`src/rtl/bus_dma_master_pkg.sv`:
```
// Shared bus constants and DMA state encoding.
package bus_dma_master_pkg;

    localparam int BUS_ADDR_W = 8;
    localparam int BUS_DATA_W = 32;
    localparam int BUS_LEN_W  = 8;
    // Slave read data appears on M_din this many cycles after the address.
    localparam int RD_LAT     = 1;

    typedef enum logic [2:0] {
        IDLE   = 3'd0,
        REQ    = 3'd1,
        READ   = 3'd2,
        RDWAIT = 3'd3,
        WRITE  = 3'd4,
        DONE   = 3'd5
    } state_e;

endpackage

```
`src/rtl/bus_dma_master_if.sv`:
```
// Master-slot view of the shared bus: req/grant plus address/write/data cycle.
interface bus_dma_master_if #(
    parameter int ADDR_W = 8,
    parameter int DATA_W = 32
);
    logic              M_req;
    logic              M_grant;
    logic              M_wr;
    logic [ADDR_W-1:0] M_address;
    logic [DATA_W-1:0] M_dout;
    logic [DATA_W-1:0] M_din;

    modport master (output M_req, M_wr, M_address, M_dout, input M_grant, M_din);
    modport slave  (input M_req, M_wr, M_address, M_dout, output M_grant, M_din);
endinterface

```
`src/rtl/bus_dma_master_addr_gen.sv`:
```
// Transfer descriptor registers, word index and src/dst address adders; 0-cycle address decode.
// No backpressure of its own: idx only advances when the FSM reports a granted write.
module bus_dma_master_addr_gen #(
    parameter int ADDR_W = 8,
    parameter int LEN_W  = 8
) (
    input  logic              clk,
    input  logic              reset_n,
    input  logic              load_i,
    input  logic              inc_i,
    input  logic [ADDR_W-1:0] src_i,
    input  logic [ADDR_W-1:0] dst_i,
    input  logic [LEN_W-1:0]  len_i,
    output logic [ADDR_W-1:0] src_addr_o,
    output logic [ADDR_W-1:0] dst_addr_o,
    output logic              last_o
);
    logic [ADDR_W-1:0] src_q, src_d;
    logic [ADDR_W-1:0] dst_q, dst_d;
    logic [LEN_W-1:0]  len_q, len_d;
    logic [LEN_W-1:0]  idx_q, idx_d;
    logic [LEN_W-1:0]  idx_nxt;

    assign idx_nxt = idx_q + 1'b1;

    always_comb begin
        src_d = src_q;
        dst_d = dst_q;
        len_d = len_q;
        idx_d = idx_q;
        if (load_i) begin
            src_d = src_i;
            dst_d = dst_i;
            len_d = len_i;
            idx_d = '0;
        end else if (inc_i) begin
            idx_d = idx_nxt;
        end
    end

    always_ff @(posedge clk or negedge reset_n) begin
        if (!reset_n) begin
            src_q <= '0;
            dst_q <= '0;
            len_q <= '0;
            idx_q <= '0;
        end else begin
            src_q <= src_d;
            dst_q <= dst_d;
            len_q <= len_d;
            idx_q <= idx_d;
        end
    end

    // Address sums wrap modulo 2^ADDR_W by truncation.
    assign src_addr_o = src_q + ADDR_W'(idx_q);
    assign dst_addr_o = dst_q + ADDR_W'(idx_q);
    assign last_o     = (idx_nxt == len_q);

endmodule

```
`src/rtl/bus_dma_master.sv`:
```
// Word-copy DMA bus master; 3 cycles per word once granted (READ, RDWAIT, WRITE).
// Stalls in REQ while ungranted; a write that loses grant is retried from a fresh read.
module bus_dma_master
    import bus_dma_master_pkg::*;
#(
    parameter int ADDR_W = BUS_ADDR_W,
    parameter int DATA_W = BUS_DATA_W,
    parameter int LEN_W  = BUS_LEN_W
) (
    input  logic                 clk,
    input  logic                 reset_n,
    input  logic                 start,
    input  logic [ADDR_W-1:0]    src_addr,
    input  logic [ADDR_W-1:0]    dst_addr,
    input  logic [LEN_W-1:0]     length,
    bus_dma_master_if.master     bus,
    output logic                 busy,
    output logic                 done
);
    state_e            state_q, state_d;
    logic [DATA_W-1:0] buf_q, buf_d;
    logic              load;
    logic              inc;
    logic              last;
    logic [ADDR_W-1:0] rd_addr;
    logic [ADDR_W-1:0] wr_addr;

    assign load = (state_q == IDLE) && start;
    assign inc  = (state_q == WRITE) && bus.M_grant;

    bus_dma_master_addr_gen #(
        .ADDR_W (ADDR_W),
        .LEN_W  (LEN_W)
    ) u_addr_gen (
        .clk        (clk),
        .reset_n    (reset_n),
        .load_i     (load),
        .inc_i      (inc),
        .src_i      (src_addr),
        .dst_i      (dst_addr),
        .len_i      (length),
        .src_addr_o (rd_addr),
        .dst_addr_o (wr_addr),
        .last_o     (last)
    );

    always_comb begin
        buf_d = buf_q;
        if (load) begin
            buf_d = '0;
        end else if (state_q == RDWAIT) begin
            buf_d = bus.M_din;
        end
    end

    always_ff @(posedge clk or negedge reset_n) begin
        if (!reset_n) begin
            state_q <= IDLE;
            buf_q   <= '0;
        end else begin
            state_q <= state_d;
            buf_q   <= buf_d;
        end
    end

    always_comb begin
        state_d = state_q;
        unique case (state_q)
            IDLE:    if (start) state_d = (length == '0) ? DONE : REQ;
            REQ:     if (bus.M_grant) state_d = READ;
            READ:    state_d = bus.M_grant ? RDWAIT : REQ;
            RDWAIT:  state_d = WRITE;
            // Ungranted WRITE drops back to REQ; idx holds so the word is re-read.
            WRITE:   state_d = !bus.M_grant ? REQ : (last ? DONE : READ);
            DONE:    state_d = IDLE;
            default: state_d = IDLE;
        endcase
    end

    always_comb begin
        bus.M_req     = 1'b0;
        bus.M_wr      = 1'b0;
        bus.M_address = '0;
        bus.M_dout    = '0;
        busy          = (state_q != IDLE);
        done          = 1'b0;
        unique case (state_q)
            REQ, RDWAIT: bus.M_req = 1'b1;
            READ: begin
                bus.M_req     = 1'b1;
                bus.M_address = rd_addr;
            end
            WRITE: begin
                bus.M_req     = 1'b1;
                bus.M_wr      = 1'b1;
                bus.M_address = wr_addr;
                bus.M_dout    = buf_q;
            end
            DONE:    done = 1'b1;
            default: ;
        endcase
    end

endmodule
```
`src/flat_wrapper.sv`:
```
// flat-port wrapper written by rule: the top's interface ports become plain ports
module bus_dma_master_flat import bus_dma_master_pkg::*;
#(
    parameter int ADDR_W = BUS_ADDR_W,
    parameter int DATA_W = BUS_DATA_W,
    parameter int LEN_W  = BUS_LEN_W
)
  (clk, reset_n, start, src_addr, dst_addr, length, busy, done, bus_M_req, bus_M_wr, bus_M_address, bus_M_dout, bus_M_grant, bus_M_din);
  bus_dma_master_if #(.ADDR_W(ADDR_W), .DATA_W(DATA_W)) bus_i ();
  input  logic clk;
  input  logic reset_n;
  input  logic start;
  input  logic [ADDR_W-1:0] src_addr;
  input  logic [ADDR_W-1:0] dst_addr;
  input  logic [LEN_W-1:0] length;
  output logic busy;
  output logic done;
  output wire logic [$bits(bus_i.M_req)-1:0] bus_M_req;
  output wire logic [$bits(bus_i.M_wr)-1:0] bus_M_wr;
  output wire logic [$bits(bus_i.M_address)-1:0] bus_M_address;
  output wire logic [$bits(bus_i.M_dout)-1:0] bus_M_dout;
  input wire logic [$bits(bus_i.M_grant)-1:0] bus_M_grant;
  input wire logic [$bits(bus_i.M_din)-1:0] bus_M_din;
  assign bus_M_req = bus_i.M_req;
  assign bus_M_wr = bus_i.M_wr;
  assign bus_M_address = bus_i.M_address;
  assign bus_M_dout = bus_i.M_dout;
  assign bus_i.M_grant = bus_M_grant;
  assign bus_i.M_din = bus_M_din;
  bus_dma_master #(.ADDR_W(ADDR_W), .DATA_W(DATA_W), .LEN_W(LEN_W)) u_core (.clk(clk), .reset_n(reset_n), .start(start), .src_addr(src_addr), .dst_addr(dst_addr), .length(length), .bus(bus_i), .busy(busy), .done(done));
endmodule
```
`config.mk`:
```
export PLATFORM = asap7
export DESIGN_NAME = bus_dma_master_flat
export DESIGN_NICKNAME = d
export VERILOG_FILES = /design/src/rtl/bus_dma_master_pkg.sv /design/src/rtl/bus_dma_master_if.sv /design/src/rtl/bus_dma_master_addr_gen.sv /design/src/rtl/bus_dma_master.sv /design/src/flat_wrapper.sv
export SDC_FILE = /design/constraint.sdc
export NUM_CORES = 1
export LEC_CHECK = 0
export ABC_AREA = 1
export BUFFER_PORTS_ARGS = -buffer_cell BUFx4_ASAP7_75t_R
export CAP_MARGIN = 5
export CORE_UTILIZATION = 56
export CORNER = BC
export DETAILED_ROUTE_END_ITERATION = 8
export HOLD_SLACK_MARGIN = 8.0
export PLACE_DENSITY = 0.82
export RECOVER_POWER = 50
export SLEW_MARGIN = 40
export SYNTH_ARGS = -nofsm -noshare
export SYNTH_HDL_FRONTEND = slang
export SYNTH_SLANG_ARGS = --single-unit
```
`constraint.sdc`:
```
# times in ps, capacitances in fF
create_clock -name clk -period 260 [get_ports clk]
set_input_delay 13 -clock clk [delete_from_list [all_inputs] [get_ports clk]]
set_output_delay 13 -clock clk [all_outputs]
set_load 2 [all_outputs]
```
`asap7_excerpts/config.mk`:
```
# From asap7/config.mk (excerpt)
# A value set with ?= is a default, which the design's own settings replace.
export DONT_USE_CELLS          = *x1p*_ASAP7* *xp*_ASAP7*
export DONT_USE_CELLS          += SDF* ICG*
export PLACE_DENSITY ?= 0.60
export MIN_ROUTING_LAYER       ?= M2
export MIN_CLK_ROUTING_LAYER   ?= M4
export MAX_ROUTING_LAYER       ?= M7
```
`asap7_excerpts/tech.lef`:
```
# From asap7/lef/asap7_tech_1x_201209.lef (excerpt)
LAYER M2
  TYPE ROUTING ;
  DIRECTION HORIZONTAL ;
  WIDTH 0.018 ;
  PITCH 0.045 0.036 ;
END M2
LAYER M3
  TYPE ROUTING ;
  DIRECTION VERTICAL ;
  PITCH 0.036 ;
  WIDTH 0.018 ;
END M3
LAYER M4
  TYPE ROUTING ;
  DIRECTION HORIZONTAL ;
  PITCH 0.048 ;
  WIDTH 0.024 ;
END M4
LAYER M5
  TYPE ROUTING ;
  DIRECTION VERTICAL ;
  PITCH 0.048 ;
  WIDTH 0.024 ;
END M5
LAYER M6
  TYPE ROUTING ;
  DIRECTION HORIZONTAL ;
  PITCH 0.064 ;
  WIDTH 0.032 ;
END M6
LAYER M7
  TYPE ROUTING ;
  DIRECTION VERTICAL ;
  PITCH 0.064 ;
  WIDTH 0.032 ;
  TYPE ROUTING ;
  DIRECTION VERTICAL ;
END M7
# From asap7/lef/asap7sc7p5t_28_R_1x_220121a.lef (excerpt)
SITE asap7sc7p5t
  CLASS CORE ;
  SIZE 0.054 BY 0.270 ;
END asap7sc7p5t
```
`asap7_excerpts/setRC.tcl`:
```
# From asap7/setRC.tcl (excerpt)
# kohm/um and fF/um, for estimates until the routed wires are extracted.
set_layer_rc -layer M2 -resistance 4.62311E-02 -capacitance 1.84542E-01
set_layer_rc -layer M3 -resistance 3.63251E-02 -capacitance 1.53955E-01
set_layer_rc -layer M4 -resistance 2.03083E-02 -capacitance 1.89434E-01
set_layer_rc -layer M5 -resistance 1.93005E-02 -capacitance 1.71593E-01
set_layer_rc -layer M6 -resistance 1.18619E-02 -capacitance 1.76146E-01
set_layer_rc -layer M7 -resistance 1.25311E-02 -capacitance 1.47030E-01
set_wire_rc -signal -resistance 3.23151E-02 -capacitance 1.73323E-01
set_wire_rc -clock -resistance 5.13971E-02 -capacitance 1.44549E-01
```
`asap7_excerpts/cells.lib`:
```
/* An excerpt, not the whole library; the values are those that the flow read. Cells: for some kinds
   of gate, the type with the most instances after synthesis of run 1. Some cells of the worst setup
   path after layout of run 1 are included. Some of that path's arcs have their delay table, with
   only the index points near the path's slews and loads. The other tables are samples, cut to their
   first index points. All files have the units and conditions of the first. Other cells, attributes
   and tables are omitted. */
/* asap7/lib/NLDM/asap7sc7p5t_AO_RVT_FF_nldm_211120.lib.gz */
library (asap7sc7p5t_AO_RVT_FF_nldm_211120) {
  delay_model : table_lookup;
  capacitive_load_unit (1,ff);
  leakage_power_unit : "1pW";
  time_unit : "1ps";
  voltage_unit : "1V";
  nom_temperature : 0;
  nom_voltage : 0.77;
  operating_conditions (PVT_0P77V_0C) {
    process : 1;
    temperature : 0;
    voltage : 0.77;
  }
  cell (AO32x1_ASAP7_75t_R) {
    area : 0.11664;
    leakage_power () {
      value : 81.0493;
    }
    pin (Y) {
      direction : output;
      function : "(A1 * A2 * A3) + (B1 * B2)";
      max_capacitance : 46.08;
    }
    pin (A1) {
      direction : input;
      capacitance : 0.555933;
      rise_capacitance : 0.551033;
      fall_capacitance : 0.555933;
    }
    pin (A2) {
      direction : input;
      capacitance : 0.469737;
      rise_capacitance : 0.469737;
      fall_capacitance : 0.466388;
    }
    pin (A3) {
      direction : input;
      capacitance : 0.517448;
      rise_capacitance : 0.517448;
      fall_capacitance : 0.513832;
    }
    pin (B1) {
      direction : input;
      capacitance : 0.485909;
      rise_capacitance : 0.485159;
      fall_capacitance : 0.485909;
    }
    pin (B2) {
      direction : input;
      capacitance : 0.443089;
      rise_capacitance : 0.443089;
      fall_capacitance : 0.437955;
    }
  }
}
/* asap7/lib/NLDM/asap7sc7p5t_INVBUF_RVT_FF_nldm_220122.lib.gz */
library (asap7sc7p5t_INVBUF_RVT_FF_nldm_211120) {
  lu_table_template (delay_template_7x7_x1) {
    variable_1 : input_net_transition;
    variable_2 : total_output_net_capacitance;
  }
  cell (BUFx12f_ASAP7_75t_R) {
    area : 0.26244;
    pin (Y) {
      direction : output;
      function : "A";
      max_capacitance : 368.64;
      timing () {
        related_pin : "A";
        timing_sense : positive_unate;
        timing_type : combinational;
        cell_rise (delay_template_7x7_x1) {
          index_1 ("10, 20, 40");
          index_2 ("11.52, 23.04");
          values ( \
            "15.1454, 18.3575", \
            "17.655, 20.8807", \
            "21.0962, 24.3763" \
          );
        }
      }
    }
    pin (A) {
      direction : input;
      capacitance : 2.60175;
      rise_capacitance : 2.60175;
      fall_capacitance : 2.59691;
    }
  }
  cell (INVx1_ASAP7_75t_R) {
    area : 0.04374;
    leakage_power () {
      value : 32.6162;
    }
    pin (Y) {
      direction : output;
      function : "!A";
      max_capacitance : 46.08;
      timing () {
        related_pin : "A";
        timing_sense : negative_unate;
        timing_type : combinational;
        cell_rise (delay_template_7x7_x1) {
          index_1 ("10, 20");
          index_2 ("0.72, 1.44");
          values ( \
            "6.61307, 8.77241", \
            "8.68634, 11.5546" \
          );
        }
      }
    }
    pin (A) {
      direction : input;
      capacitance : 0.683716;
      rise_capacitance : 0.683678;
      fall_capacitance : 0.683716;
    }
  }
}
/* asap7/lib/NLDM/asap7sc7p5t_OA_RVT_FF_nldm_211120.lib.gz */
library (asap7sc7p5t_OA_RVT_FF_nldm_211120) {
  lu_table_template (delay_template_7x7_x1) {
    variable_1 : input_net_transition;
    variable_2 : total_output_net_capacitance;
  }
  cell (OAI21x1_ASAP7_75t_R) {
    area : 0.11664;
    pin (Y) {
      direction : output;
      function : "(!A1 * !A2) + (!B)";
      max_capacitance : 46.08;
      timing () {
        related_pin : "A2";
        timing_sense : negative_unate;
        timing_type : combinational;
        cell_fall (delay_template_7x7_x1) {
          index_1 ("10, 20, 40");
          index_2 ("1.44, 2.88");
          values ( \
            "8.62288, 11.5487", \
            "10.1542, 13.3661", \
            "12.3779, 16.1787" \
          );
        }
      }
    }
    pin (A1) {
      direction : input;
      capacitance : 1.23921;
      rise_capacitance : 1.23921;
      fall_capacitance : 1.22492;
    }
    pin (A2) {
      direction : input;
      capacitance : 1.07892;
      rise_capacitance : 1.07761;
      fall_capacitance : 1.07892;
    }
    pin (B) {
      direction : input;
      capacitance : 1.37889;
      rise_capacitance : 1.37827;
      fall_capacitance : 1.37889;
    }
  }
}
/* asap7/lib/NLDM/asap7sc7p5t_SIMPLE_RVT_FF_nldm_211120.lib.gz */
library (asap7sc7p5t_SIMPLE_RVT_FF_nldm_250407) {
  lu_table_template (delay_template_7x7) {
    variable_1 : input_net_transition;
    variable_2 : total_output_net_capacitance;
  }
  power_lut_template (power_template_7x7) {
    variable_1 : input_transition_time;
    variable_2 : total_output_net_capacitance;
  }
  cell (NAND2x1_ASAP7_75t_R) {
    area : 0.08748;
    pin (Y) {
      direction : output;
      function : "(!A) + (!B)";
      max_capacitance : 46.08;
      timing () {
        related_pin : "B";
        timing_sense : negative_unate;
        timing_type : combinational;
        cell_fall (delay_template_7x7) {
          index_1 ("5, 10, 20, 40");
          index_2 ("1.44, 2.88, 5.76");
          values ( \
            "6.60964, 9.56679, 15.401", \
            "8.04685, 11.0664, 16.9149", \
            "9.95867, 13.8238, 19.9753", \
            "12.2779, 17.3905, 25.3686" \
          );
        }
      }
    }
    pin (A) {
      direction : input;
      capacitance : 1.07898;
      rise_capacitance : 1.07898;
      fall_capacitance : 1.04531;
    }
    pin (B) {
      direction : input;
      capacitance : 1.08055;
      rise_capacitance : 1.07894;
      fall_capacitance : 1.08055;
    }
  }
  cell (NOR2x1_ASAP7_75t_R) {
    area : 0.08748;
    cell_leakage_power : 45.8729;
    leakage_power () {
      value : 45.8729;
    }
    pin (Y) {
      direction : output;
      function : "(!A * !B)";
      max_capacitance : 46.08;
      internal_power () {
        related_pin : "B";
        rise_power (power_template_7x7) {
          index_1 ("5, 10");
          index_2 ("0.72, 1.44");
          values ( \
            "0.582777, 0.596245", \
            "0.567803, 0.578972" \
          );
        }
      }
    }
    pin (A) {
      direction : input;
      capacitance : 1.08944;
      rise_capacitance : 1.05275;
      fall_capacitance : 1.08944;
    }
    pin (B) {
      direction : input;
      capacitance : 1.10419;
      rise_capacitance : 1.10419;
      fall_capacitance : 1.10223;
    }
  }
  cell (NOR2x2_ASAP7_75t_R) {
    area : 0.1458;
    pin (Y) {
      direction : output;
      function : "(!A * !B)";
      max_capacitance : 92.16;
      timing () {
        related_pin : "B";
        timing_sense : negative_unate;
        timing_type : combinational;
        cell_rise (delay_template_7x7) {
          index_1 ("5, 10, 20, 40");
          index_2 ("1.44, 2.88, 5.76");
          values ( \
            "6.09016, 8.06951, 11.8775", \
            "7.48035, 9.57951, 13.4041", \
            "9.25752, 12.0381, 16.54", \
            "11.6423, 15.2468, 21.14" \
          );
        }
      }
    }
    pin (A) {
      direction : input;
      capacitance : 2.10831;
      rise_capacitance : 2.03878;
      fall_capacitance : 2.10831;
    }
    pin (B) {
      direction : input;
      capacitance : 2.22658;
      rise_capacitance : 2.22658;
      fall_capacitance : 2.22236;
    }
  }
}
/* asap7/lib/NLDM/asap7sc7p5t_SEQ_RVT_FF_nldm_220123.lib */
library (asap7sc7p5t_SEQ_RVT_FF_nldm_220123) {
  power_lut_template (passive_power_template_7x1) {
    variable_1 : input_transition_time;
  }
  cell (DFFASRHQNx1_ASAP7_75t_R) {
    area : 0.37908;
    leakage_power () {
      value : 190.671;
    }
    pin (QN) {
      direction : output;
      function : "IQN";
      max_capacitance : 46.08;
    }
    pin (CLK) {
      direction : input;
      capacitance : 0.503152;
      rise_capacitance : 0.503152;
      fall_capacitance : 0.502958;
      internal_power () {
        when : "(!D * !RESETN * !SETN * !QN)";
        rise_power (passive_power_template_7x1) {
          index_1 ("5, 10");
          values ( \
            "0.3345, 0.32966" \
          );
        }
      }
    }
    pin (D) {
      direction : input;
      capacitance : 0.623429;
      rise_capacitance : 0.623429;
      fall_capacitance : 0.620511;
    }
    pin (RESETN) {
      direction : input;
      capacitance : 0.802909;
      rise_capacitance : 0.802909;
      fall_capacitance : 0.800303;
    }
    pin (SETN) {
      direction : input;
      capacitance : 1.16446;
      rise_capacitance : 1.16211;
      fall_capacitance : 1.16446;
    }
    ff (IQN,IQNN) {
      clear : "!SETN";
      clocked_on : "CLK";
      next_state : "!D";
      preset : "!RESETN";
    }
  }
}
```
### After elaboration in Yosys (flattened, before gate mapping)

Cells that the tools add are included.

* add/sub/neg operators: 3
* eq/ne operators: 8
* mux-type cells: 16
* reduce and logical (&&, ||, !) cells: 9

Operator list (count)
* $mux 32: 3
* $add 8x8->8: 2
* $mux 8: 2
* $pmux 8 s2: 1
* $mux 3: 5
* $pmux 3 s5: 1
* $add 8x1->8 const B: 1
* $eq 8x8->1: 1
* $logic_not 8->1: 1
* $eq 3x2->1 const B: 2
* $eq 3x3->1 const B: 2
* $ne 2x2->1 const B: 2
* $reduce_bool 2->1: 2
* $reduce_or 4->1: 1
* $eq 3x1->1 const B: 1
* $logic_not 3->1: 1
* $mux 1: 3
* $reduce_bool 3->1: 1
* $logic_and 1x1->1: 2
* $mux 2: 1
* $reduce_and 2->1: 1

* register bits: 67
* output and inout port bits: 44
* word-level logic and storage cells: 42

### Longest topological paths before layout

Gate-level depths: netlist of run 1.

* depth after elaboration: 5
* gate-level depth with buffers: 12
* mapped depth without buffers: 11

### By module

Synthesis of run 1 repeated with hierarchy kept, for this count alone.

* cell total of the unflattened synthesis: 478
* area, all modules: 66.922 um^2

Modules (own cells, without submodules)
* bus_dma_master_addr_gen: instances 1, cells each 246, area each 34.161 um^2
* bus_dma_master: instances 1, cells each 232, area each 32.761 um^2

### Least setup slack after synthesis of run 1

OpenSTA, ideal clock, no wires.

* kind: register to output
* from: register u_core.state_q[0]
* to: output port bus_M_address[5]
* data arrival time: 218.6 ps
* data required time: 247.0 ps
* path slack: 28.4 ps
* stages on the path, launching flop included: 11
* buffers on the path: 1
* cells stage by stage: DFFASRHQNx1 > NAND2x2 > NOR2x2 > BUFx12f > NAND2x2 > AOI21x1 > OAI21x1 > OAI21x1 > OAI21x1 > XOR2x1 > NOR2x2

* word-level cells in the longest chain between the ends: 2
* elaborated cells on any way between the ends: 3
* classes of those cells: 2 x eq/ne; 1 x mux

Ends and longest elaborated chain
* start, declared: line bus_dma_master.sv:20 `state_e state_q, state_d;`
* start signal, assigned: line bus_dma_master.sv:61 `state_q <= state_d;`
* $eq 3x3->1 or $eq 3x2->1 (tied branches): line bus_dma_master.sv:87 `unique case (state_q)`
* $pmux 8 s2 (*): line bus_dma_master.sv:87
* end, declared: line flat_wrapper.sv:20 `output wire logic [$bits(bus_i.M_address)-1:0] bus_M_address;`

Mark *: on every way between the ends. The rest lies on a longest branch, timed or not.

### Worst setup path after layout of run 1

* from: register u_core.state_q[1]
* to: output port bus_M_address[4]

Same word-level chain as after synthesis.

### Use of the excerpt's cells after synthesis of run 1

Cells by type
* INVx1: count 85, area 3.718 um^2
* NOR2x1: count 74, area 6.474 um^2
* DFFASRHQNx1: count 67, area 25.398 um^2
* AO32x1: count 39, area 4.549 um^2
* NAND2x1: count 36, area 3.149 um^2
* OAI21x1: count 18, area 2.100 um^2
* NOR2x2: count 5, area 0.729 um^2
* BUFx12f: count 1, area 0.262 um^2
* types not in the excerpt (18): count 157, area 16.490 um^2
* total: count 482, area 62.869 um^2

### Slew, load and delay along the final worst setup path of run 1

Loads are pin plus wire capacitance. Wire resistance can move a delay away from a plain table lookup.

* kind: register to output
* clock arrival at the launching flip-flop: 47.3 ps

Arc by arc
* DFFASRHQNx1: arc CLK->QN, edges rise->rise, wire delay to the input 0.0 ps, input transition 26.4 ps, fanout 3, load capacitance 4.09 fF, arc delay 55.5 ps, arrival at the output 102.8 ps
* NAND2x2: arc B->Y, edges rise->fall, wire delay to the input 0.8 ps, input transition 35.9 ps, fanout 2, load capacitance 3.11 fF, arc delay 12.3 ps, arrival at the output 115.9 ps
* NOR2x2: arc B->Y, edges fall->rise, wire delay to the input 0.3 ps, input transition 16.3 ps, fanout 3, load capacitance 5.35 fF, arc delay 14.4 ps, arrival at the output 130.6 ps
* BUFx12f: arc A->Y, edges rise->rise, wire delay to the input 0.9 ps, input transition 21.5 ps, fanout 14, load capacitance 22.34 fF, arc delay 19.5 ps, arrival at the output 151.0 ps
* NAND2x1: arc B->Y, edges rise->fall, wire delay to the input 0.7 ps, input transition 18.6 ps, fanout 2, load capacitance 2.03 fF, arc delay 11.2 ps, arrival at the output 162.8 ps
* INVx1: arc A->Y, edges fall->rise, wire delay to the input 0.0 ps, input transition 14.9 ps, fanout 1, load capacitance 1.15 fF, arc delay 9.1 ps, arrival at the output 171.9 ps
* OAI21x1: arc A2->Y, edges rise->fall, wire delay to the input 0.1 ps, input transition 11.0 ps, fanout 2, load capacitance 2.52 fF, arc delay 10.9 ps, arrival at the output 183.0 ps
* NAND2x1: arc A->Y, edges fall->rise, wire delay to the input 0.1 ps, input transition 22.5 ps, fanout 2, load capacitance 2.29 fF, arc delay 17.7 ps, arrival at the output 200.8 ps
* NOR2x1: arc B->Y, edges rise->fall, wire delay to the input 0.2 ps, input transition 21.3 ps, fanout 2, load capacitance 2.15 fF, arc delay 13.7 ps, arrival at the output 214.6 ps
* AO21x1: arc A1->Y, edges fall->fall, wire delay to the input 0.1 ps, input transition 17.4 ps, fanout 1, load capacitance 1.28 fF, arc delay 19.5 ps, arrival at the output 234.2 ps
* XOR2x2: arc A->Y, edges fall->rise, wire delay to the input 0.1 ps, input transition 10.2 ps, fanout 1, load capacitance 1.58 fF, arc delay 25.2 ps, arrival at the output 259.6 ps
* NOR2x1: arc B->Y, edges rise->fall, wire delay to the input 0.3 ps, input transition 9.6 ps, fanout 1, load capacitance 0.72 fF, arc delay 7.0 ps, arrival at the output 266.8 ps
* BUFx4: arc A->Y, edges fall->fall, wire delay to the input 0.1 ps, input transition 13.4 ps, fanout 1, load capacitance 2.12 fF, arc delay 20.9 ps, arrival at the output 287.8 ps

* data arrival time: 288.0 ps
* data required time: 247.0 ps
* path slack: -41.0 ps

==> flow_metrics.py, run 1 <==
metrics = {
    "yosys": {
        "synth_warnings": 1,
        "yosysSeqAreaShare": 0.404,
        "synth_top_cell_area_share": 0.404,
        "ys.flop_type": "DFFASRHQNx1",
        "synth.largest_area_cell": "DFFASRHQNx1",
        "syn_area_per_cell_sq_um": 0.130,
        "syn_inst": 482,
        "ys_ff_latch": 67,
        "synth_commonest_cells": "INVx1, NOR2x1, DFFASRHQNx1",
        "ys_async_sr_fraction": 1.00,
        "ys_types": 26,
        "yosysMostFrequentCell": "INVx1",
        "synth.area.top_cells": "DFFASRHQNx1, NOR2x1, AO32x1, INVx1, NAND2x1",
        "syn-cell-area_sq_um": 62.9,
    },
    "sta": {
        "setup_viol": 7,
        "setup_slack_ps": -41.0,
        "rsz0062_at_grt": "true",
        "tns_ps": -213,
        "hold_violations": 0,
        "fin_crit_ps": 301,
        "timing.slew.headroom": 0.258,
        "min_period_over_period": 1.16,
        "slew_violations": 0,
        "finalClockSkew_ps": 4.61,
        "tightest_slew_ps": 237,
        "fmax_ghz": 3.32,
    },
    "global_routing": {
        "grt_pass1_wl_microns": 2720,
        "use_m2": 0.270,
        "grt_util_m4": 0.0318,
        "grt_util_all_layers": 0.132,
        "grt_max_degree": 68,
        "grt_pass1_vias": 5616,
        "m3_usage": 0.296,
        "overflow": 0,
        "globalRoute.busiestLayer": "M3",
    },
    "clock_tree": {
        "root_buffer": "BUFx2",
        "clk_latency_ps": 48,
        "cts_tree": "done",
        "cts_made_buffers": 9,
        "cts.path.max_buffers": 2,
        "tritoncts_num_sinks": 67,
        "clk_pin_slew_ps": 26,
        "htreeDepth": 3,
    },
    "detailed_routing": {
        "m2_length_microns": 509,
        "routed-wl-m3_microns": 952,
        "wl_m4_microns": 215,
        "first_pass_iters": 4,
        "drc_errors": 0,
        "drt_wl_total_microns": 1740,
        "drtIter0Drc": 153,
        "antenna_left": 0,
        "vias": 5860,
        "viasPerCell": 6.37,
        "wl_per_cell_microns": 1.89,
    },
    "die": {
        "fp.coreArea_sq_um": 108,
        "ios": 104,
        "initial_utilization": 0.582,
        "rows": 38,
        "fp.dieArea_sq_um": 159,
        "die_height_microns": 12.6,
        "die_w_microns": 12.6,
    },
    "hold_path": {
        "hold_path.class": "in -> reg",
    },
    "flow_run": {
        "drv_cap": 0,
    },
    "worst_setup_path": {
        "crit_type": "reg -> out",
        "worst_setup_path_end_kind": "output port",
        "required_ps": 247,
        "crit_path_max_fanout": 14,
        "cp.arrival_ps": 288,
        "crit_path_start_kind": "register",
    },
    "final_layout": {
        "n_antenna_cell": 0,
        "post-route-util": 0.870,
        "final_nets": 900,
        "syn2layout_area_growth_pct": 49.4,
        "instances_no_fill": 920,
        "n_fill_cell": 398,
        "drive_above_1_share": 0.436,
    },
    "status": {
        "status": "complete, but fails checks",
        "violations": "negative setup slack",
    },
    "power_and_ir_drop": {
        "power_density_nw_per_um2": 23800,
        "peakVddDrop_uv": 11700,
        "power_mw": 2.23,
        "p_leak_nw": 51.9,
    },
    "placed_design": {
        "dp.cells": 715,
        "portBuffers": 103,
        "dp_hpwl_microns": 1020,
        "gp_congestion": 0.547,
    },
}
==> timing repair <==
action,4_1_cts,5_1_grt
hold buffers,151,24
resized for setup,11,7
pin swaps,13,9
setup endpoints to repair,8,37
hold endpoints to repair,131,10
setup buffers,10,6
==> logic make-up (layout without fill, tap and decap cells) <==
family,Yosys count,after routing,share of synthesized area
other,1,67,0.000696
XOR/XNOR,13,13,0.0334
buffers and inverters,116,412,0.101
flip-flops,67,67,0.404
AND/OR/NAND/NOR,170,170,0.263
AO/OA/AOI/OAI,115,115,0.198
==> cells in the final DEF (no fill, tap or decap), types with 12 or more instances in the layout <==
| cell type | count |
|---|---|
| NAND2x2 | 12 |
| XOR2x2 | 12 |
| OAI21x1 | 18 |
| AO21x1 | 32 |
| AND3x1 | 26 |
| BUFx4 | 99 |
| AOI21x1 | 22 |
| NAND2x1 | 31 |
| BUFx2 | 186 |
| BUFx3 | 24 |
| NOR2x1 | 72 |
| INVx1 | 84 |
| TIEHIx1 | 67 |
| AO32x1 | 39 |
| DFFASRHQNx1 | 67 |
==> through the flow <==
stage	setup slack (ps)	hold slack, ps	instance area (sq um)
4_1_cts	-40.2	-9.41	91.4
6_report	-41.0	14.4	94.0
2_1_floorplan	28.4	-3.90	65.8
3_3_place_gp	6.03	33.5	77.6
3_5_place_dp	2.78	33.7	77.6
5_1_grt	-54.5	11.0	94.0
==> layer usage <==
layer | up-vias | share of wire
M4 | 75 | 0.12
M7 | - | 0
M2 | 3073 | 0.29
M6 | 0 | 0
M3 | 495 | 0.55
M5 | 0 | 0.037
M1 | 2217 | -
==> worst max-delay path, cell delays in order (launching register included) <==
cell	delay, ps
DFFASRHQNx1	55
NAND2x2	12
NOR2x2	14
BUFx12f	20
NAND2x1	11
INVx1	9
OAI21x1	11
NAND2x1	18
NOR2x1	14
AO21x1	20
XOR2x2	25
NOR2x1	7
BUFx4	21
==> path summary, 6_finish.rpt <==
path | start | end | slack (ps) | depth (start not counted)
max | u_core.state_q[1] | bus_M_address[4] | -41 | 12
min | length[6] | u_core.state_q[2] | 14 | 6
max reg2reg | u_core.state_q[1] | u_core.state_q[2] | 17 | 9
min reg2reg | u_core.u_addr_gen.src_q[7] | u_core.u_addr_gen.src_q[7] | 51 | 2
max in group asynchronous | reset_n | u_core.buf_q[28] | 178 | 3
min in group asynchronous | reset_n | u_core.u_addr_gen.src_q[1] | 29 | 3
==> sequential cells by signal, summed over array words and instances (netlist names) <==
signal,flops
u_core.u_addr_gen.len_q,8
u_core.state_q,3
u_core.buf_q,32
u_core.u_addr_gen.src_q,8
u_core.u_addr_gen.idx_q,8
u_core.u_addr_gen.dst_q,8
==> power breakdown <==
group          switching [mW]  internal, mW
combinational           0.706         0.641
sequential              0.114         0.541
clock                   0.145        0.0854
==> area by class of cell <==
type / instances / area [sq um] / share of cell area
clock inverters: 4 / 0.306 / 0.00326
tie cells: 67 / 2.93 / 0.0312
flip-flops and latches: 67 / 25.4 / 0.270
well taps: 76 / 2.22 / 0.0236
inverters: 87 / 3.85 / 0.0410
repair buffers: 310 / 26.8 / 0.285
multi-input cells: 298 / 31.5 / 0.335
clock buffers: 11 / 0.962 / 0.0102
Power figures use the tool's default switching activity.
==> run 2: changes to the inputs <==
ABC_AREA = default   (was 1)
PLACE_DENSITY = 0.83   (was 0.82)
==> run 2 against run 1 <==
Net effect: the run still ends with negative setup slack unresolved; worst hold slack got worse by 2.7 ps; register-to-register slack lost 14 ps; sequential cell count did not move; synthesized area down 2.8%; power rose by 0.41%; critical endpoint is now bus_M_address[7]; largest power group unchanged.
==> flow_metrics.py, run 2 <==
metrics = {
    "sta": {
        "timing.slew.headroom": 0.202,
        "rsz0062_at_grt": "true",
        "slew_violations": 0,
        "whs_ps": 11.7,
        "setup_viol": 6,
        "fmax_ghz": 3.30,
        "setup_slack_ps": -43.2,
        "min_period_over_period": 1.17,
        "tns_ps": -186,
        "fin_crit_ps": 303,
        "finalClockSkew_ps": 3.70,
        "hold_violations": 0,
        "tightest_slew_ps": 255,
    },
    "final_layout": {
        "drive_above_1_share": 0.528,
        "post-route-util": 0.840,
        "layout_common_cells": "BUFx2, BUFx4, DFFASRHQNx1, TIEHIx1, NOR2x1",
        "stdcell_area_sq_um": 89.3,
        "n_fill_cell": 393,
        "largest_reg_flops": 32,
        "final_nets": 813,
        "layout_commonest_cell": "BUFx2",
        "max_flop_register": "u_core.buf_q",
        "syn2layout_area_growth_pct": 46.2,
        "instances_no_fill": 834,
        "n_antenna_cell": 0,
    },
    "die": {
        "ios": 104,
        "fp.dieArea_sq_um": 155,
        "rows": 38,
        "initial_utilization": 0.574,
        "fp.coreArea_sq_um": 106,
        "die_height_microns": 12.4,
        "die_w_microns": 12.4,
    },
    "global_routing": {
        "m3_usage": 0.300,
        "grt_pass1_wl_microns": 2610,
        "grt_pass1_vias": 5420,
        "grt_util_m4": 0.0492,
        "use_m2": 0.269,
        "grt_max_degree": 68,
        "grt_util_all_layers": 0.134,
        "globalRoute.busiestLayer": "M3",
        "overflow": 0,
    },
    "detailed_routing": {
        "drtIter0Drc": 121,
        "drt_wl_total_microns": 1650,
        "antenna_left": 0,
        "wl_per_cell_microns": 1.98,
        "drc_errors": 0,
        "vias": 5581,
        "first_pass_iters": 4,
        "viasPerCell": 6.69,
    },
    "clock_tree": {
        "root_buffer": "BUFx2",
        "cts_made_buffers": 9,
        "cts_tree": "done",
        "tritoncts_num_sinks": 67,
        "htreeDepth": 3,
        "clk_pin_slew_ps": 26,
        "cts.path.max_buffers": 2,
        "clk_latency_ps": 47,
    },
    "yosys": {
        "syn-cell-area_sq_um": 61.1,
        "synth.area.top_cells": "DFFASRHQNx1, OA211x2, NOR2x1, AO21x1, NAND2x1",
        "ys.flop_type": "DFFASRHQNx1",
        "syn_inst": 437,
        "ys_types": 34,
        "yosysSeqAreaShare": 0.416,
        "ys_ff_latch": 67,
        "yosysMostFrequentCell": "DFFASRHQNx1",
        "synth_top_cell_area_share": 0.416,
        "ys_async_sr_fraction": 1.00,
        "synth_commonest_cells": "DFFASRHQNx1, NOR2x1, AO21x1",
        "synth.largest_area_cell": "DFFASRHQNx1",
        "synth_warnings": 1,
        "syn_area_per_cell_sq_um": 0.140,
    },
    "worst_setup_path": {
        "crit_path_max_fanout": 5,
        "cp.arrival_ps": 290,
        "crit_path_start_kind": "register",
        "worst_path_most_repeated_cell": "OR5x1",
        "required_ps": 247,
        "worst_setup_path_end_kind": "output port",
        "cp_slowest_cell": "DFFASRHQNx1",
        "crit_chain": "BUFx3 -> NAND2x2 -> OR5x1 -> OA211x2 -> OA33x2 -> OR5x1 -> AND3x1 -> OA21x2 -> BUFx6f",
        "critical_path.max_stage_delay_ps": 51,
        "crit_type": "reg -> out",
    },
    "hold_path": {
        "hold_path.class": "in -> reg",
    },
    "placed_design": {
        "pre_cts_ws_ps": -0.988,
        "dp_hpwl_microns": 995,
        "dp.cells": 672,
        "portBuffers": 103,
        "gp_congestion": 0.547,
        "dpl_cell_area_sq_um": 76.2,
    },
    "status": {
        "violations": "negative setup slack",
        "status": "complete, but fails checks",
    },
    "power_and_ir_drop": {
        "peakVddDrop_uv": 12500,
        "p_leak_nw": 51.2,
        "power_density_nw_per_um2": 25100,
        "power_mw": 2.24,
    },
    "flow_run": {
        "drv_cap": 0,
    },
}
## run 2: cell types whose count changed in the layout (fill, tap and decap cells not counted), moves of 10 or more
cell     change
NAND2x2     -10
NAND2x1     +12
XNOR2x2     +15
BUFx2       -37
AND3x1      -10
INVx1       -64
AOI21x1     -18
AO32x1      -37
OR3x1       +12
OA211x2     +38
AO21x1      +14
NAND3x1     -11
AND2x2      +14
NOR2x1      -24
## run 2: cell families after synthesis
group	Yosys count	synth area share
and+or+nand+nor	169	0.252
AOI/OAI and AO/OA	117	0.203
DFF	67	0.416
buffers and inverters	59	0.0668
xor gates and xnor gates	21	0.0554
adders and majority gates	3	0.00644
other	1	0.000716
## run 2: final timing paths
path,from,to,slack (ps),depth (start not counted)
setup / recovery,u_core.state_q[1],bus_M_address[7],-43,9
hold / removal,bus_M_din[10],u_core.buf_q[10],12,4
setup reg to reg,u_core.state_q[2],u_core.buf_q[29],3,7
hold reg to reg,u_core.u_addr_gen.src_q[0],u_core.u_addr_gen.src_q[0],54,2
min in group asynchronous,reset_n,u_core.u_addr_gen.src_q[1],21,3
max in group asynchronous,reset_n,u_core.u_addr_gen.idx_q[4],171,3
## run 2: where the power goes
part / internal (mW) / switching (mW) / leakage, nW
Clock: 0.146 / 0.137 / 1.28
Sequential: 0.566 / 0.148 / 7.40
Combinational: 0.710 / 0.534 / 42.5
Total: 1.42 / 0.819 / 51.2
## run 2: final cells by class
| type | instances | area, sq um | area share |
|---|---|---|---|
| sequential | 67 | 25.4 | 0.284 |
| clock buffer | 16 | 1.69 | 0.0189 |
| multi-input combinational | 310 | 31.7 | 0.355 |
| inverter | 22 | 1.02 | 0.0114 |
| tap | 76 | 2.22 | 0.0248 |
| timing repair buffer | 276 | 24.4 | 0.273 |
| tie | 67 | 2.93 | 0.0328 |
## run 2: critical path, delay by kind of cell (launching register included)
| kind | cells | cell delay (ps) |
|---|---|---|
| AND/OR/NAND/NOR | 4 | 81 |
| AO/OA/AOI/OAI | 3 | 79 |
| buffers and inverters | 2 | 31 |
| flip-flops | 1 | 51 |
## run 2: repair_timing
item	4_1_cts	5_1_grt
pin swaps	15	0
gates cloned	1	0
endpoints found under the hold margin	125	2
hold buffers	131	2
setup buffers	10	2
setup endpoints to repair	7	33
gates resized for setup	21	7
## run 2: routing by layer
| layer | vias to the layer above | wire, microns |
|---|---|---|
| M6 | 0 | 0 |
| M3 | 494 | 897 |
| M1 | 2057 | - |
| M4 | 67 | 218 |
| M7 | - | 0 |
| M5 | 0 | 50 |
| M2 | 2963 | 485 |
==> run 3: changes to the inputs <==
CORE_MARGIN = 3   (was default)
==> run 3 against run 2 <==
Net effect: the flow still finishes with violations (negative setup slack); count of clock-buffer cells in the layout decreased by 2; worst hold slack improved by 0.58 ps; core utilization increased by 2.5 points; worst setup slack improved by 2.3 ps; register-to-register slack about the same; largest cell class unchanged.
==> flow_metrics.py, run 3 (same netlist as run 2, synthesis figures left out) <==
metrics = {
    "placed_design": {
        "dpl_cell_area_sq_um": 76.3,
        "portBuffers": 103,
        "gp_congestion": 0.564,
        "pre_cts_ws_ps": 0.0487,
        "dp_hpwl_microns": 1200,
        "dp.cells": 672,
    },
    "detailed_routing": {
        "drc_errors": 0,
        "first_pass_iters": 4,
        "vias": 5629,
        "drt_wl_total_microns": 1850,
        "drtIter0Drc": 168,
        "wl_per_cell_microns": 2.21,
        "viasPerCell": 6.73,
        "antenna_left": 0,
    },
    "power_and_ir_drop": {
        "power_density_nw_per_um2": 24700,
        "p_int_mw": 1.39,
        "p_seq_frac": 0.323,
        "power_mw": 2.21,
        "p_leak_nw": 51.5,
        "pwr-share-clk": 0.115,
        "peakVddDrop_uv": 9520,
        "swShare": 0.370,
        "pwr-share-comb": 0.563,
        "switchingPower_uw": 819,
    },
    "worst_setup_path": {
        "required_ps": 247,
        "crit_path_start_kind": "register",
        "crit_path_max_fanout": 6,
        "ff2ff_setup_slack_ps": 4,
        "cp_slowest_cell": "DFFASRHQNx1",
        "critical_path.max_stage_delay_ps": 57,
        "path_buf_inv": 3,
        "crit_chain": "AND2x4 -> NAND2x2 -> INVx3 -> OA211x2 -> OA33x2 -> BUFx3 -> MAJx2 -> XNOR2x1 -> AND2x2 -> BUFx6f",
        "r2r_start": "u_core.state_q[1]",
        "r2r_cells": 8,
        "reg2reg_to": "u_core.u_addr_gen.len_q[5]",
        "worst_setup_path_end_kind": "output port",
        "cp.arrival_ps": 288,
        "crit_type": "reg -> out",
        "path_delay_family": "compound AO/OA/AOI/OAI gates",
        "cp.depth": 10,
    },
    "sta": {
        "fmax_ghz": 3.32,
        "setup_viol": 7,
        "setup_slack_ps": -40.9,
        "timing.slew.headroom": 0.592,
        "slew_violations": 0,
        "min_period_over_period": 1.16,
        "finalClockSkew_ps": 3.47,
        "rsz0062_at_grt": "true",
        "hold_violations": 0,
        "tightest_slew_ps": 131,
        "fin_crit_ps": 301,
    },
    "final_layout": {
        "drive_above_1_share": 0.531,
        "layout_commonest_cell": "BUFx2",
        "syn2layout_area_growth_pct": 46.6,
        "largest_reg_flops": 32,
        "layout_common_cells": "BUFx2, BUFx4, DFFASRHQNx1, TIEHIx1, NOR2x1",
        "instances_no_fill": 837,
        "max_flop_register": "u_core.buf_q",
        "final_nets": 819,
        "stdcell_area_sq_um": 89.6,
        "n_antenna_cell": 0,
        "post-route-util": 0.865,
    },
    "global_routing": {
        "grt_max_degree": 57,
        "grt_util_all_layers": 0.0811,
        "grt_pass1_wl_microns": 2770,
        "grt_pass1_vias": 5354,
        "overflow": 0,
    },
    "clock_tree": {
        "tritoncts_num_sinks": 67,
        "cts_tree": "done",
        "clk_latency_ps": 46,
        "htreeDepth": 3,
        "root_buffer": "BUFx2",
        "cts_made_buffers": 9,
        "clk_pin_slew_ps": 25,
        "cts.path.max_buffers": 2,
    },
    "die": {
        "initial_utilization": 0.590,
        "fp.dieArea_sq_um": 270,
        "rows": 37,
        "die_height_microns": 16.4,
        "ios": 104,
        "die_w_microns": 16.4,
        "fp.coreArea_sq_um": 104,
    },
    "hold_path": {
        "min_from": "bus_M_din[31]",
        "hold_path.class": "in -> reg",
        "hold_depth": 4,
        "worstHoldEndpoint": "u_core.buf_q[31]",
    },
    "status": {
        "status": "complete, but fails checks",
        "violations": "negative setup slack",
    },
    "flow_run": {
        "drv_cap": 0,
    },
}
## run 3: through the flow
stage | hold slack (ps) | setup TNS (ps)
after floorplan | -3.90 | 0
final | 12.3 | -211
after global placement | 33.4 | 0
after CTS | 12.4 | -192
after global routing | 9.65 | -278
after detailed placement | 33.6 | 0
## run 3: power by group through the flow
stage / Clock (mW) / Sequential [mW] / Combinational [mW]
floorplan: 0 / 0.691 / 0.918
global placement: 0 / 0.716 / 1.05
detailed placement: 0 / 0.719 / 1.07
CTS: 0.251 / 0.708 / 1.22
global route: 0.265 / 0.721 / 1.29
finish: 0.254 / 0.714 / 1.24
## run 3: cell type report
type	count	area [sq um]
multi-input combinational	310	31.7
sequential	67	25.4
timing repair buffer	282	25.0
fill	381	14.0
tie	67	2.93
tap	74	2.16
clock buffer	14	1.39
inverter	22	1.02
clock inverter	1	0.0729
## run 3: metal layers
metal | up-vias | part of all wire | global-route usage | routed length [microns]
M7 | - | 0 | 0 | 0
M6 | 0 | 0 | 0 | 0
M5 | 0 | 0.067 | 0.0384 | 125
M4 | 80 | 0.16 | 0.0468 | 302
M3 | 535 | 0.50 | 0.165 | 921
M2 | 2946 | 0.27 | 0.147 | 502
M1 | 2068 | - | - | -
## run 3: repair_timing
| item | CTS | global route |
|---|---|---|
| pin swaps | 16 | 8 |
| cloned | 1 | 0 |
| gates resized for setup | 22 | 3 |
| setup buffers | 10 | 4 |
| endpoints found under the hold margin | 125 | 0 |
| endpoints found under the setup margin | 7 | 7 |
| hold buffers | 134 | 0 |
## run 3: worst max-delay path by stage
stage / from / slack, ps / endpoint
finish: u_core.state_q[0] / -41 / bus_M_address[4]
global route: u_core.state_q[0] / -51 / bus_M_address[4]
CTS: u_core.state_q[1] / -39 / bus_M_address[4]
detailed placement: u_core.state_q[1] / 0.05 / bus_M_address[7]
global placement: u_core.state_q[1] / 3 / bus_M_address[7]
floorplan: u_core.state_q[1] / 18 / bus_M_address[7]
## run 3: worst reg2reg max path, stage delays in order, from the launching register on
cell	delay, ps
DFFASRHQNx1	56
AND2x4	24
BUFx12f	15
BUFx3	16
AND3x1	18
BUFx2	54
NOR2x1	38
AO21x1	20
BUFx2	14
